--- config.mk ---
export PLATFORM = ihp-sg13g2
export DESIGN_NAME = alif_sel_seq_flat
export DESIGN_NICKNAME = d
export VERILOG_FILES = /design/src/rtl/alif_sel_seq_if.sv /design/src/rtl/alif_sel_seq.sv /design/src/flat_wrapper.sv
export SDC_FILE = /design/constraint.sdc
export NUM_CORES = 1
export LEC_CHECK = 0
export ABC_AREA = 1
export BUFFER_PORTS_ARGS = -buffer_cell sg13g2_buf_2
export CORE_AREA = 18 18 97 100
export CTS_CLUSTER_SIZE = 6
export DETAILED_ROUTE_END_ITERATION = 6
export DIE_AREA = 0 0 115 118
export HOLD_SLACK_MARGIN = 0.12
export MAX_ROUTING_LAYER = Metal4
export PLACE_DENSITY = 0.61
export SYNTH_ARGS = -nofsm -noshare
export SYNTH_HDL_FRONTEND = slang
export SYNTH_SLANG_ARGS = --single-unit
--- constraint.sdc ---
create_clock -name clk -period 1 [get_ports clk]
set_input_delay 0.05 -clock clk [delete_from_list [all_inputs] [get_ports clk]]
set_output_delay 0.05 -clock clk [all_outputs]
set_load 0.02 [all_outputs]
--- src/rtl/alif_sel_seq_if.sv ---
// Handshake bundle between the select-sequencer stage and its driver/mux side.
// The slave modport is the sequencer's view; master is the driving side.
interface alif_sel_seq_if;
   logic       start;
   logic       stop;
   logic       a_in;
   logic       b_in;
   logic       mux_out;
   logic       a;
   logic       b;
   logic       sel_b1;
   logic       sel_b2;
   logic       busy;
   logic       done;
   logic [2:0] step;
   logic [3:0] err_cnt;

   modport master (
      output start, stop, a_in, b_in, mux_out,
      input  a, b, sel_b1, sel_b2, busy, done, step, err_cnt
   );

   modport slave (
      input  start, stop, a_in, b_in, mux_out,
      output a, b, sel_b1, sel_b2, busy, done, step, err_cnt
   );
endinterface

--- src/rtl/alif_sel_seq.sv ---
// Stimulus/check sequencer for the two-select mux (b when sel_b1 && sel_b2,
// a otherwise). A run walks the four select codes twice, first with the
// sampled a/b and then inverted, holds each code HOLD_CYCLES clocks and
// compares the returned mux output once at the end of every step.
module alif_sel_seq #(
   parameter int unsigned HOLD_CYCLES = 5   // 1..255
) (
   input logic          clk,
   input logic          areset,
   alif_sel_seq_if.slave bus
);

   typedef enum logic {
      ST_IDLE = 1'b0,
      ST_RUN  = 1'b1
   } state_t;

   localparam logic [7:0] HOLD_LAST = 8'(HOLD_CYCLES - 1);

   state_t     r_state, w_state_nxt;
   logic       r_a_lat, w_a_lat_nxt;
   logic       r_b_lat, w_b_lat_nxt;
   logic [7:0] r_hold,  w_hold_nxt;
   logic [2:0] r_step,  w_step_nxt;
   logic [3:0] r_err,   w_err_nxt;
   logic       r_done,  w_done_nxt;
   logic       r_a, r_b, r_sel_b1, r_sel_b2, r_busy;
   logic       w_run_nxt;
   logic       w_expected;

   // State register.
   // NOTE: clocked blocks use non-blocking assignments so every register
   // samples pre-edge values regardless of statement order.
   always_ff @(posedge clk or posedge areset) begin
      if (areset) r_state <= ST_IDLE;
      else        r_state <= w_state_nxt;
   end

   // Next-state, step/hold sequencing and end-of-step mux check.
   always_comb begin
      // NOTE: every signal gets a default first so no path infers a latch.
      w_state_nxt = r_state;
      w_a_lat_nxt = r_a_lat;
      w_b_lat_nxt = r_b_lat;
      w_hold_nxt  = r_hold;
      w_step_nxt  = r_step;
      w_err_nxt   = r_err;
      w_done_nxt  = 1'b0;
      // Expected value uses the registered drive currently seen by the mux.
      w_expected  = (r_sel_b1 & r_sel_b2) ? r_b : r_a;

      case (r_state)
         ST_IDLE: begin
            if (bus.start && !bus.stop) begin
               w_state_nxt = ST_RUN;
               w_a_lat_nxt = bus.a_in;
               w_b_lat_nxt = bus.b_in;
               w_hold_nxt  = '0;
               w_step_nxt  = '0;
               w_err_nxt   = '0;
            end
         end
         ST_RUN: begin
            if (bus.stop) begin
               // Abort: the in-progress step is not checked.
               w_state_nxt = ST_IDLE;
               w_hold_nxt  = '0;
               w_step_nxt  = '0;
            end else if (r_hold == HOLD_LAST) begin
               if ((bus.mux_out != w_expected) && (r_err != 4'hF))
                  w_err_nxt = r_err + 4'd1;
               w_hold_nxt = '0;
               if (r_step == 3'd7) begin
                  w_state_nxt = ST_IDLE;
                  w_step_nxt  = '0;
                  w_done_nxt  = 1'b1;
               end else begin
                  w_step_nxt = r_step + 3'd1;
               end
            end else begin
               w_hold_nxt = r_hold + 8'd1;
            end
         end
         default: begin
            w_state_nxt = ST_IDLE;
         end
      endcase

      w_run_nxt = (w_state_nxt == ST_RUN);
   end

   // Datapath registers; mux drive is decoded from the next step so it is
   // registered alongside it and drops to zero whenever the run ends.
   always_ff @(posedge clk or posedge areset) begin
      if (areset) begin
         r_a_lat  <= 1'b0;
         r_b_lat  <= 1'b0;
         r_hold   <= '0;
         r_step   <= '0;
         r_err    <= '0;
         r_done   <= 1'b0;
         r_a      <= 1'b0;
         r_b      <= 1'b0;
         r_sel_b1 <= 1'b0;
         r_sel_b2 <= 1'b0;
         r_busy   <= 1'b0;
      end else begin
         r_a_lat  <= w_a_lat_nxt;
         r_b_lat  <= w_b_lat_nxt;
         r_hold   <= w_hold_nxt;
         r_step   <= w_step_nxt;
         r_err    <= w_err_nxt;
         r_done   <= w_done_nxt;
         r_a      <= w_run_nxt & (w_a_lat_nxt ^ w_step_nxt[2]);
         r_b      <= w_run_nxt & (w_b_lat_nxt ^ w_step_nxt[2]);
         r_sel_b1 <= w_run_nxt & w_step_nxt[0];
         r_sel_b2 <= w_run_nxt & w_step_nxt[1];
         r_busy   <= w_run_nxt;
      end
   end

   assign bus.a       = r_a;
   assign bus.b       = r_b;
   assign bus.sel_b1  = r_sel_b1;
   assign bus.sel_b2  = r_sel_b2;
   assign bus.busy    = r_busy;
   assign bus.done    = r_done;
   assign bus.step    = r_step;
   assign bus.err_cnt = r_err;

endmodule

--- src/flat_wrapper.sv ---
// flat-port wrapper written by rule: the top's interface ports become plain ports
module alif_sel_seq_flat 
#(
   parameter int unsigned HOLD_CYCLES = 5            
)
  (clk, areset, bus_start, bus_stop, bus_a_in, bus_b_in, bus_mux_out, bus_a, bus_b, bus_sel_b1, bus_sel_b2, bus_busy, bus_done, bus_step, bus_err_cnt);
  alif_sel_seq_if bus_i ();
  input logic clk;
  input logic areset;
  input wire logic [$bits(bus_i.start)-1:0] bus_start;
  input wire logic [$bits(bus_i.stop)-1:0] bus_stop;
  input wire logic [$bits(bus_i.a_in)-1:0] bus_a_in;
  input wire logic [$bits(bus_i.b_in)-1:0] bus_b_in;
  input wire logic [$bits(bus_i.mux_out)-1:0] bus_mux_out;
  output wire logic [$bits(bus_i.a)-1:0] bus_a;
  output wire logic [$bits(bus_i.b)-1:0] bus_b;
  output wire logic [$bits(bus_i.sel_b1)-1:0] bus_sel_b1;
  output wire logic [$bits(bus_i.sel_b2)-1:0] bus_sel_b2;
  output wire logic [$bits(bus_i.busy)-1:0] bus_busy;
  output wire logic [$bits(bus_i.done)-1:0] bus_done;
  output wire logic [$bits(bus_i.step)-1:0] bus_step;
  output wire logic [$bits(bus_i.err_cnt)-1:0] bus_err_cnt;
  assign bus_i.start = bus_start;
  assign bus_i.stop = bus_stop;
  assign bus_i.a_in = bus_a_in;
  assign bus_i.b_in = bus_b_in;
  assign bus_i.mux_out = bus_mux_out;
  assign bus_a = bus_i.a;
  assign bus_b = bus_i.b;
  assign bus_sel_b1 = bus_i.sel_b1;
  assign bus_sel_b2 = bus_i.sel_b2;
  assign bus_busy = bus_i.busy;
  assign bus_done = bus_i.done;
  assign bus_step = bus_i.step;
  assign bus_err_cnt = bus_i.err_cnt;
  alif_sel_seq #(.HOLD_CYCLES(HOLD_CYCLES)) u_core (.clk(clk), .areset(areset), .bus(bus_i));
endmodule
After elaboration in Yosys (flattened, before gate mapping)
Cells that the tools add are included.

cells by class
  $add $sub $neg = 3
  eq/ne operators = 8
  muxes and demuxes = 28
  bitwise operators = 8
  reduce and logical (&&, ||, !) cells = 4

operators by type and width
  cell                 number
  $mux 8               3
  $mux 4               4
  $pmux 8 s2           1
  $mux 1               13
  $mux 3               4
  $add 8x1->8 const B  1
  $eq 8x3->1 const B   1
  $pmux 4 s2           1
  $ne 2x2->1 const B   3
  $pmux 3 s2           1
  $and 1x1->1          5
  $add 4x1->4 const B  1
  $ne 4x4->1 const B   1
  $reduce_and 4->1     1
  $add 3x1->3 const B  1
  $eq 3x3->1 const B   1
  $logic_and 1x1->1    2
  $ne 2x1->1 const B   1
  $pmux 1 s2           1
  $xor 1x1->1          2
  $logic_not 1->1      1
  $ne 1x1->1           1
  $not 1->1            1

storage, ports and cells
  bits in registers = 23
  input bits = 7
  output and inout bits = 13
  word-level logic and storage cells = 62

Longest topological paths before layout
Gate-level depths: netlist of run 1.

  depth in word-level cells = 8
  mapped depth = 11
  gate-level depth less buffers = 11

Worst setup path before layout of run 1
No wires, ideal clock.

  path type = reg-to-reg
  start = register u_core.r_state
  end = register u_core.r_hold[7]
  arrival = 0.905 ns
  data required time = 0.875 ns
  slack = -0.030 ns
  stages on the path, launching flop included = 10
  clock period less this slack = 1.030 ns
  cell sequence = dfrbpq_1 -> inv_4 -> nand2_2 -> nand2b_2 -> nor2_2 -> nand3_1 -> nor2b_2 -> nand3_1 -> nand2_2 -> nor2_2

on the way
  cells in the longest elaborated chain, start to end = 2
  elaborated cells on any way between the ends = 3

ends and longest elaborated chain
  element                                          line                 RTL
  start: declaration                               alif_sel_seq.sv:20   state_t r_state, w_state_nxt;
  start signal: assignment                         alif_sel_seq.sv:36   else r_state <= w_state_nxt;
  $not 1->1                                        alif_sel_seq.sv:52   case (r_state)
  $pmux 8 s2 / $ne 2x1->1 (equally long branches)  --
  end signal: assignment                           alif_sel_seq.sv:110  r_hold <= w_hold_nxt;
  end: declaration                                 alif_sel_seq.sv:23   logic [7:0] r_hold, w_hold_nxt;

Parallel ways exist; a longest one is shown, timed or not.
A chain may end at the register's enable or synchronous reset.

Final worst setup path of run 1
  start = register u_core.r_hold[2]
  end = register u_core.r_b (netlist: u_core.bus.b)

on the way
  cells in the longest elaborated chain, start to end = 6
  elaborated cells on any way between the ends = 9

ends and longest elaborated chain
  element                 line                 RTL
  $eq 8x3->1 *            alif_sel_seq.sv:69   end else if (r_hold == HOLD_LAST) begin
  $mux 3                  alif_sel_seq.sv:69
  $mux 3                  alif_sel_seq.sv:64   if (bus.stop) begin
  $pmux 3 s2              alif_sel_seq.sv:52
  $xor 1x1->1             alif_sel_seq.sv:115  r_b <= w_run_nxt & (w_b_lat_nxt ^ w_step_nxt[2]);
  $and 1x1->1 *           alif_sel_seq.sv:115
  end signal: assignment  alif_sel_seq.sv:115
  end: declaration        alif_sel_seq.sv:27   logic r_a, r_b, r_sel_b1, r_sel_b2, r_busy;

Mark *: on every way between the ends. The rest lies on a longest branch, timed or not.

==> results of run 1 <==
path summary, 6_finish.rpt:
path | start | endpoint | slack (ps) | depth (start not counted)
worst max-delay path | u_core.r_hold[2]$_DFFE_PP0P_ | u_core.bus.b$_DFF_PP0_ | -10 | 10
worst min register to register | u_core.r_hold[1]$_DFFE_PP0P_ | u_core.r_hold[1]$_DFFE_PP0P_ | 310 | 2
max in group asynchronous | areset | u_core.r_hold[3]$_DFFE_PP0P_ | 610 | 3
min in group asynchronous | areset | u_core.r_hold[5]$_DFFE_PP0P_ | 180 | 2
worst max register to register | u_core.r_hold[2]$_DFFE_PP0P_ | u_core.bus.b$_DFF_PP0_ | -10 | 10
worst min-delay path | bus_start | u_core.bus.step[0]$_DFF_PP0_ | 160 | 4
power groups by stage:
stage	combinational (mW)	sequential (mW)	clock, mW
final	0.496	1.55	0.384
after global routing	0.564	1.56	0.436
after CTS	0.488	1.55	0.403
after detailed placement	0.479	1.55	0
after global placement	0.466	1.55	0
after floorplan	0.260	1.60	0
through the flow:
stage / setup TNS (ps) / worst slack [ps] / util [%] / instance area (um2)
CTS: -4.39 / -4.39 / 40.3 / 2520
global placement: 0 / 14.0 / 38.0 / 2370
finish: -12.5 / -12.5 / 40.7 / 2540
detailed placement: 0 / 1.10 / 38.0 / 2370
global route: -845 / -110 / 40.7 / 2540
floorplan: 0 / 32.3 / - / 2100
logic make-up after synthesis:
family / after synthesis
compound gates: 14
xor+xnor: 1
buf+inv: 22
flops: 23
simple gates: 82
layer usage:
layer / global-route usage [%] / routed length, um / vias to the layer above
Metal4: 0 / 54 / 0
Metal1: - / - / 549
Metal5: - / 0 / -
Metal3: 6.10 / 1620 / 9
Metal2: 10.7 / 2040 / 423
cells in the final DEF, fill, tap and decap left out, types with 3 or more instances in the layout:
master    count
nand2_1      23
nor2_1       22
buf_2        21
inv_1        19
dfrbpq_1     19
buf_1        16
nand3_1       9
nand2_2       8
a21oi_1       6
nor3_1        6
o21ai_1       6
nor2_2        5
buf_4         5
nand2b_1      4
dfrbpq_2      4
inv_4         3
registers in the layout, summed over array words and instances (netlist names):
register and cells:
u_core.bus.b 1, u_core.r_hold 8, u_core.r_b_lat 1, u_core.bus.a 1, u_core.bus.err_cnt 4, u_core.bus.step 3
u_core.r_state 1, u_core.bus.sel_b2 1, u_core.r_a_lat 1, u_core.bus.done 1, u_core.bus.sel_b1 1
final cells by class:
| class | instances | area, um2 |
|---|---|---|
| timing repair buffer | 39 | 339 |
| multi-input combinational | 97 | 853 |
| sequential | 23 | 1130 |
| clock inverter | 1 | 5.44 |
| clock buffer | 5 | 72.6 |
| fill | 414 | 3710 |
| inverter | 22 | 138 |
tightest hold or removal path, stage by stage:
cell     delay (ps)
buf_2            60
nand2_2          70
nand2_2          70
o21ai_1          60
timing repair:
item,in CTS,in global routing
endpoints found under the setup margin,2,13
setup buffers,4,1
resized for setup,3,5
hold buffers,2,0
pin swaps,2,5
endpoints found under the hold margin,2,0
==> results.cfg, run 1 <==
[status]
status = complete, but fails checks
violations = negative setup slack

[clocking]
cts.sinks = 23
clockBufferDepth = 2
clk_latency_ps = 190
cts_buffers = 5
cts.clk_slew.worst_paths_ps = 40
tritoncts = built
clockRootBuffer = buf_4
htree_levels = 2

[die]
die_h_um = 118
coreArea_um2 = 6250
tap_cells = 0
fp-row-count = 21
die_w_um = 115
pin_count = 20
start_util_pct = 33.6
die_area_um2 = 13600

[power_and_ir_drop]
total_power_mw = 2.43
switching_share_pct = 23.4
internal_power_mw = 1.86
p_comb_share_pct = 20.4
power_switching_mw = 0.569
clkPwrFrac_pct = 15.8
seqPwrFrac_pct = 63.8
ir_drop_v = 0.00363
power.leakage_nw = 238
powerDensity_nw_per_um2 = 955

[synthesis]
synth_comb_area_leader = simple AND/OR/NAND/NOR gates
yosys-top-cells-count = nand2_1, nor2_1, dfrbpq_1
synth_compound_area_share_pct = 6.22
yosysTopAreaCellShare_pct = 53.7
post_synth_xor_area_fraction_pct = 0.691
ys_seq_area_share_pct = 53.7
ys_seq_elements = 23
yosysTopAreaCell = dfrbpq_1
syn_inst = 142
synth_flop_cell = dfrbpq_1
netlist_area_um2 = 2100
ys_warn_count = 1
synth-simple-area-share_pct = 32.9
syn_avg_cell_area_um2 = 14.8
synth.area.mux_share_pct = 0
syn_nets = 149
yosysUniqueCellTypes = 18
ys_top_cells_by_area = dfrbpq_1, nand2_1, nor2_1

[final_layout]
drive_gt1_share_pct = 27.3
final_cells = 187
diodes = 0
nets = 195
areaGrowthSynthToFinish_pct = 21.1

[sta]
whs_ps = 159
rsz0062_at_grt = yes
hold_viol = 0
max_freq_mhz = 988
drv_fanout = 0
fin_ws_ps = -12.5
finalSetupViolations = 1
tightest_slew_ps = 296
slew_headroom_pct = 88.2
fin_crit_sh_pct = 101
final.min_clock_period_ps = 1010
slew_viol_final = 0
fin_skew_ps = 4.69

[global_route]
grt_use_total_pct = 5.64
grt_overflow = 0
grt_pass1_wl_mm = 6.19
antenna_found_initial = 0
grt_pass1_vias = 1035
grt_start_max_net_pins = 9

[route]
drt-pass1-iter-count = 4
drc = 0
routedWlPerCell_um = 19.8
ant_nets = 0
vias = 981
drt_iter0_drc = 37
vias_per_cell = 5.25
routed_wl_mm = 3.71

[setup_path]
crit_arrival_ps = 1080
crit_buf_inv = 1
cp-end-kind = flip-flop
crit_chain = inv_4, nor2_2, nand2_1, nor2_2, nand4_1, nand2_1, nand2_2, nand2_1, nand2_1, nor2_1
crit_fanout = 4
criticalPathCategory = reg2reg
worst_path_most_repeated_cell = nand2_1
crit_family = simple AND/OR/NAND/NOR gates
required_ps = 1070
crit_slowest_cell = dfrbpq_2
critPathMaxStageDelay_ps = 200
critPathLaunchType = flip-flop

[placement]
dp_cells = 174
dp_hpwl_mm = 2.84
port_buffers = 19
place.gp.congestion = 0.556

[worst_hold_path]
hold_class = in2reg

[run]
cap_violations = 0
No activity file was read; power rests on OpenSTA's default activity.
==> run 2, diff against run 1 <==
--- a/config.mk
+++ b/config.mk
@@ -13,7 +13,7 @@
 export DIE_AREA = 0 0 115 118
 export HOLD_SLACK_MARGIN = 0.12
 export MAX_ROUTING_LAYER = Metal4
-export PLACE_DENSITY = 0.61
+export PLACE_DENSITY = 0.59
 export SYNTH_ARGS = -nofsm -noshare
 export SYNTH_HDL_FRONTEND = slang
 export SYNTH_SLANG_ARGS = --single-unit
==> constraint.sdc (replaced) <==
create_clock -name clk -period 1.18 [get_ports clk]
set_input_delay 0.059 -clock clk [delete_from_list [all_inputs] [get_ports clk]]
set_output_delay 0.059 -clock clk [all_outputs]
set_load 0.02 [all_outputs]
==> run 2 against run 1 <==
Net effect:
- the flow now finishes without violations
- sequential share of layout area increased by 1.9 points
- via count decreased by 6.3%
- total power decreased by 17%
- flip-flop and latch count unchanged
- combinational power decreased by 23%
- wire length decreased by 10%
- clock power decreased by 18%
- critical path depth unchanged
- sequential power decreased by 15%
- hold slack got worse by 8.0 ps
- largest cell class unchanged
==> results.cfg, run 2 (synthesis gave the netlist of run 1 again) <==
[setup_path]
crit_slowest_cell = dfrbpq_2
crit_buf_inv = 1
worstSetupPathDepth = 10
critPathLaunchType = flip-flop
critPathLaunch = u_core.r_state$_DFF_PP0_
critPathMaxStageDelay_ps = 230
rr_startpoint = u_core.r_state$_DFF_PP0_
required_ps = 1250
crit_fanout = 5
reg2reg_depth = 10
crit_chain = inv_4, nand2_2, nand2b_2, nor2_2, nand3_1, nor2b_2, nand2_2, nand2b_2, nand2_2, nor2_2
criticalPathCategory = reg2reg
crit_family = simple AND/OR/NAND/NOR gates
cp-end-kind = flip-flop
crit_arrival_ps = 1130
worst_path_most_repeated_cell = nand2_2

[route]
vias_per_cell = 5.25
drc = 0
wl_metal2_mm = 1.80
vias = 919
ant_nets = 0
route.metal4.wl_um = 37
routed_wl_mm = 3.34
routedWlPerCell_um = 19.1
drt_iter0_drc = 44
wl_metal3_mm = 1.50
drt-pass1-iter-count = 4

[final_layout]
design_area_um2 = 2430
fin_util_pct = 38.9
final_cell_mix = nor2_1, nand2_1, dfrbpq_1
nFillCells = 425
drive_gt1_share_pct = 24.0
nets = 183
largest_reg_flops = 8
top_register = u_core.r_hold
final_cells = 175
areaGrowthSynthToFinish_pct = 15.7
diodes = 0

[placement]
dp_hpwl_mm = 2.76
dp_cells = 165
placed_cell_area_um2 = 2300
place.gp.congestion = 0.558
port_buffers = 19

[die]
die_h_um = 118
pin_count = 20
coreArea_um2 = 6250
fp-row-count = 21
tap_cells = 0
die_area_um2 = 13600
die_w_um = 115
start_util_pct = 33.6

[clocking]
cts_buffers = 5
clockBufferDepth = 2
cts.clk_slew.worst_paths_ps = 40
clk_latency_ps = 190
tritoncts = built
cts.sinks = 23
clockRootBuffer = buf_4
htree_levels = 2

[run]
cap_violations = 0

[sta]
finalSetupViolations = 0
drv_fanout = 0
hold_viol = 0
max_freq_mhz = 947
final.min_clock_period_ps = 1060
rsz0062_at_grt = yes
slew_headroom_pct = 88.7
tightest_slew_ps = 284
fin_crit_sh_pct = 89.5
fin_skew_ps = 5.05
slew_viol_final = 0
setup_tns_ps = 0

[power_and_ir_drop]
total_power_mw = 2.01
power.leakage_nw = 243
ir_drop_v = 0.00528
powerDensity_nw_per_um2 = 828

[worst_hold_path]
min_delay_path_depth = 4
hold_class = in2reg
min-delay-start = bus_stop

[global_route]
grt_start_max_net_pins = 9
grt_pass1_vias = 973
grt_overflow = 0
antenna_found_initial = 0
grt_use_total_pct = 5.16
grt_pass1_wl_mm = 5.64

[status]
status = completed
[run 2: cell count changes in the layout (fill, tap and decap cells not counted), sizes merged]
cell	change
buf	-12
[run 2: layer usage]
metal	up-vias	track usage (%)	part of all wire [%]
Metal3	6	5.85	45
Metal2	384	9.46	54
Metal4	0	0	1.1
Metal5	-	-	0
Metal1	529	-	-
[run 2: repair_timing]
item	CTS	global route
setup buffers	0	2
hold buffers	2	0
endpoints found under the setup margin	0	6
gates resized for setup	0	2
endpoints found under the hold margin	2	0
[run 2: final cells by class]
| class | instances | area [um2] | share of cell area (%) |
|---|---|---|---|
| Sequential cell | 23 | 1130 | 46.5 |
| Multi-Input combinational cell | 97 | 836 | 34.4 |
| Timing Repair Buffer | 27 | 249 | 10.2 |
| Inverter | 22 | 136 | 5.60 |
| Clock buffer | 5 | 72.6 | 2.99 |
| Clock inverter | 1 | 5.44 | 0.224 |
[run 2: worst min-delay path, cell delays in order]
cell and delay [ps]:
buf_2 70, nor2_1 80, nand3_1 70, inv_1 30
[run 2: where the power goes]
part,switching [mW],internal [mW]
Sequential,0.0691,1.25
Combinational,0.228,0.157
Clock,0.154,0.158
[run 2: metrics by stage]
stage	setup slack, ps	hold WS, ps
floorplan	150	221
global placement	135	291
detailed placement	91.2	298
CTS	75.3	145
global route	-5.11	164
finish	124	151
[run 2: worst paths after layout]
| path | slack [ps] | to |
|---|---|---|
| min in group asynchronous | 200 | u_core.r_hold[5]$_DFFE_PP0P_ |
| min | 150 | u_core.bus.sel_b1$_DFF_PP0_ |
| max | 120 | u_core.r_hold[7]$_DFFE_PP0P_ |
| max reg2reg | 120 | u_core.r_hold[7]$_DFFE_PP0P_ |
| min reg2reg | 300 | u_core.r_hold[0]$_DFFE_PP0P_ |
| max in group asynchronous | 690 | u_core.bus.sel_b1$_DFF_PP0_ |
==> run 3, diff against run 2 <==
==> constraint.sdc (replaced) <==
create_clock -name clk -period 1 [get_ports clk]
set_input_delay 0.05 -clock clk [delete_from_list [all_inputs] [get_ports clk]]
set_output_delay 0.05 -clock clk [all_outputs]
set_load 0.02 [all_outputs]
==> run 3 against run 2 <==
Net effect:
- the flow now finishes with violations (negative setup slack)
- utilization is 3.6 points higher
- clock skew is 1.6 ps higher
- design area is 9.3% higher
- critical path type unchanged
- largest cell class unchanged
==> results.cfg, run 3 (synthesis gave the netlist of run 1 again) <==
[status]
status = complete, but fails checks
violations = negative setup slack

[clocking]
clockBufferDepth = 2
cts_buffers = 5
cts.sinks = 23
cts.clk_slew.worst_paths_ps = 50
clockRootBuffer = buf_4
htree_levels = 2
tritoncts = built
clk_latency_ps = 190

[setup_path]
worst_path_most_repeated_cell = nand2_2
critPathLaunch = u_core.r_hold[0]$_DFFE_PP0P_
crit_slowest_cell = dfrbpq_2
cp-end-kind = flip-flop
crit_chain = nor2_2, nand2_2, nor2_2, nand4_1, nand2_2, nand2_2, nand2_2, nand2_2, nor2_1
crit_arrival_ps = 1070
critPathLaunchType = flip-flop
critPathMaxStageDelay_ps = 200
crit_end = u_core.bus.b$_DFF_PP0_
crit_fanout = 4
r2r-end = u_core.bus.b$_DFF_PP0_
crit_buf_inv = 0
regToRegSetupSlack_ps = -0.8
rr_startpoint = u_core.r_hold[0]$_DFFE_PP0P_
reg2reg_depth = 9
required_ps = 1070
criticalPathCategory = reg2reg
crit_family = simple AND/OR/NAND/NOR gates
worstSetupPathDepth = 9

[sta]
hold_viol = 0
final.min_clock_period_ps = 1000
fin_skew_ps = 6.64
rsz0062_at_grt = yes
max_freq_mhz = 999
slew_headroom_pct = 93.0
drv_fanout = 0
slew_viol_final = 0
fin_ws_ps = -0.808
fin_crit_sh_pct = 100
finalSetupViolations = 1
tightest_slew_ps = 175

[power_and_ir_drop]
powerDensity_nw_per_um2 = 946
power.leakage_nw = 235
total_power_mw = 2.51
power_switching_mw = 0.615
internal_power_mw = 1.90
switching_share_pct = 24.5
clkPwrFrac_pct = 15.3
p_comb_share_pct = 22.2
seqPwrFrac_pct = 62.4
ir_drop_v = 0.0123

[die]
die_area_um2 = 13600
fp-row-count = 21
tap_cells = 0
die_w_um = 115
start_util_pct = 33.6
die_h_um = 118
coreArea_um2 = 6250
pin_count = 20

[global_route]
grt_pass1_wl_mm = 6.17
grt_start_max_net_pins = 9
antenna_found_initial = 0
grt_pass1_vias = 1069
grt_overflow = 0
grt_use_total_pct = 5.56

[final_layout]
diodes = 0
largest_reg_flops = 8
final_cells = 193
nets = 201
final_cell_mix = nand2_2, buf_2, buf_1
areaGrowthSynthToFinish_pct = 26.5
top_register = u_core.r_hold
drive_gt1_share_pct = 37.8

[placement]
dp_hpwl_mm = 2.83
post-place-ws_ps = -8.61
dp_cells = 178
place.gp.congestion = 0.557
port_buffers = 19

[route]
drc = 0
routedWlPerCell_um = 19.5
vias = 1015
drt-pass1-iter-count = 4
vias_per_cell = 5.26
drt_iter0_drc = 56
routed_wl_mm = 3.77
ant_nets = 0

[worst_hold_path]
hold_class = in2reg
min-delay-start = bus_b_in

[run]
cap_violations = 0
run 3: changes by cell type in the layout (fill, tap and decap cells not counted), sizes merged:
cell         previous run  this run
buf                    30        49
dlygate4sd3             2         1
run 3: per-stage QoR:
step / util, % / TNS [ps] / hold WS (ps) / instance area, um2
after detailed placement: 38.4 / -25.5 / 293 / 2400
after CTS: 40.8 / -2.21 / 98.6 / 2550
after floorplan: - / 0 / 212 / 2100
after global routing: 42.5 / -593 / 126 / 2660
after global placement: 38.4 / 0 / 284 / 2400
final: 42.5 / -0.808 / 123 / 2660
run 3: worst register-to-register path: stages, from the launching register on:
cell and delay, ps:
dfrbpq_2 200, nor2_2 80, nand2_2 60, nor2_2 90, nand4_1 160, nand2_2 80
nand2_2 90, nand2_2 40, nand2_2 40, nor2_1 40
run 3: worst min path at each step:
stage	slack (ps)	end	cells after the start
floorplan	210	u_core.r_a_lat$_DFF_PP0_	2
global placement	280	u_core.r_b_lat$_DFF_PP0_	3
detailed placement	290	u_core.r_a_lat$_DFF_PP0_	3
CTS	100	u_core.r_b_lat$_DFF_PP0_	3
global route	130	u_core.r_b_lat$_DFF_PP0_	3
finish	120	u_core.r_b_lat$_DFF_PP0_	3
run 3: power groups by stage:
stage | combinational [mW] | clock [mW] | sequential (mW)
floorplan | 0.260 | 0 | 1.60
global placement | 0.478 | 0 | 1.55
detailed placement | 0.487 | 0 | 1.56
CTS | 0.507 | 0.404 | 1.55
global route | 0.625 | 0.437 | 1.58
finish | 0.559 | 0.386 | 1.57
run 3: what timing repair did:
item | 4_1_cts | 5_1_grt
setup buffers | 4 | 7
hold buffers | 1 | 0
endpoints found under the setup margin | 6 | 13
gates resized for setup | 7 | 22
pin swaps | 2 | 4
hold endpoints to repair | 2 | 0
run 3: cell type report:
class	count	area, um2
Multi-Input combinational cell	97	927
Timing Repair Buffer	45	376
Sequential cell	23	1140
Clock buffer	5	72.6
Inverter	22	138
Clock inverter	1	5.44
Fill cell	402	3590
run 3: per-layer routing:
layer	GRT usage [%]	wire length (um)	vias to the layer above
Metal1	-	-	565
Metal2	10.2	2130	435
Metal3	6.29	1580	15
Metal4	0	55	0
Metal5	-	0	-
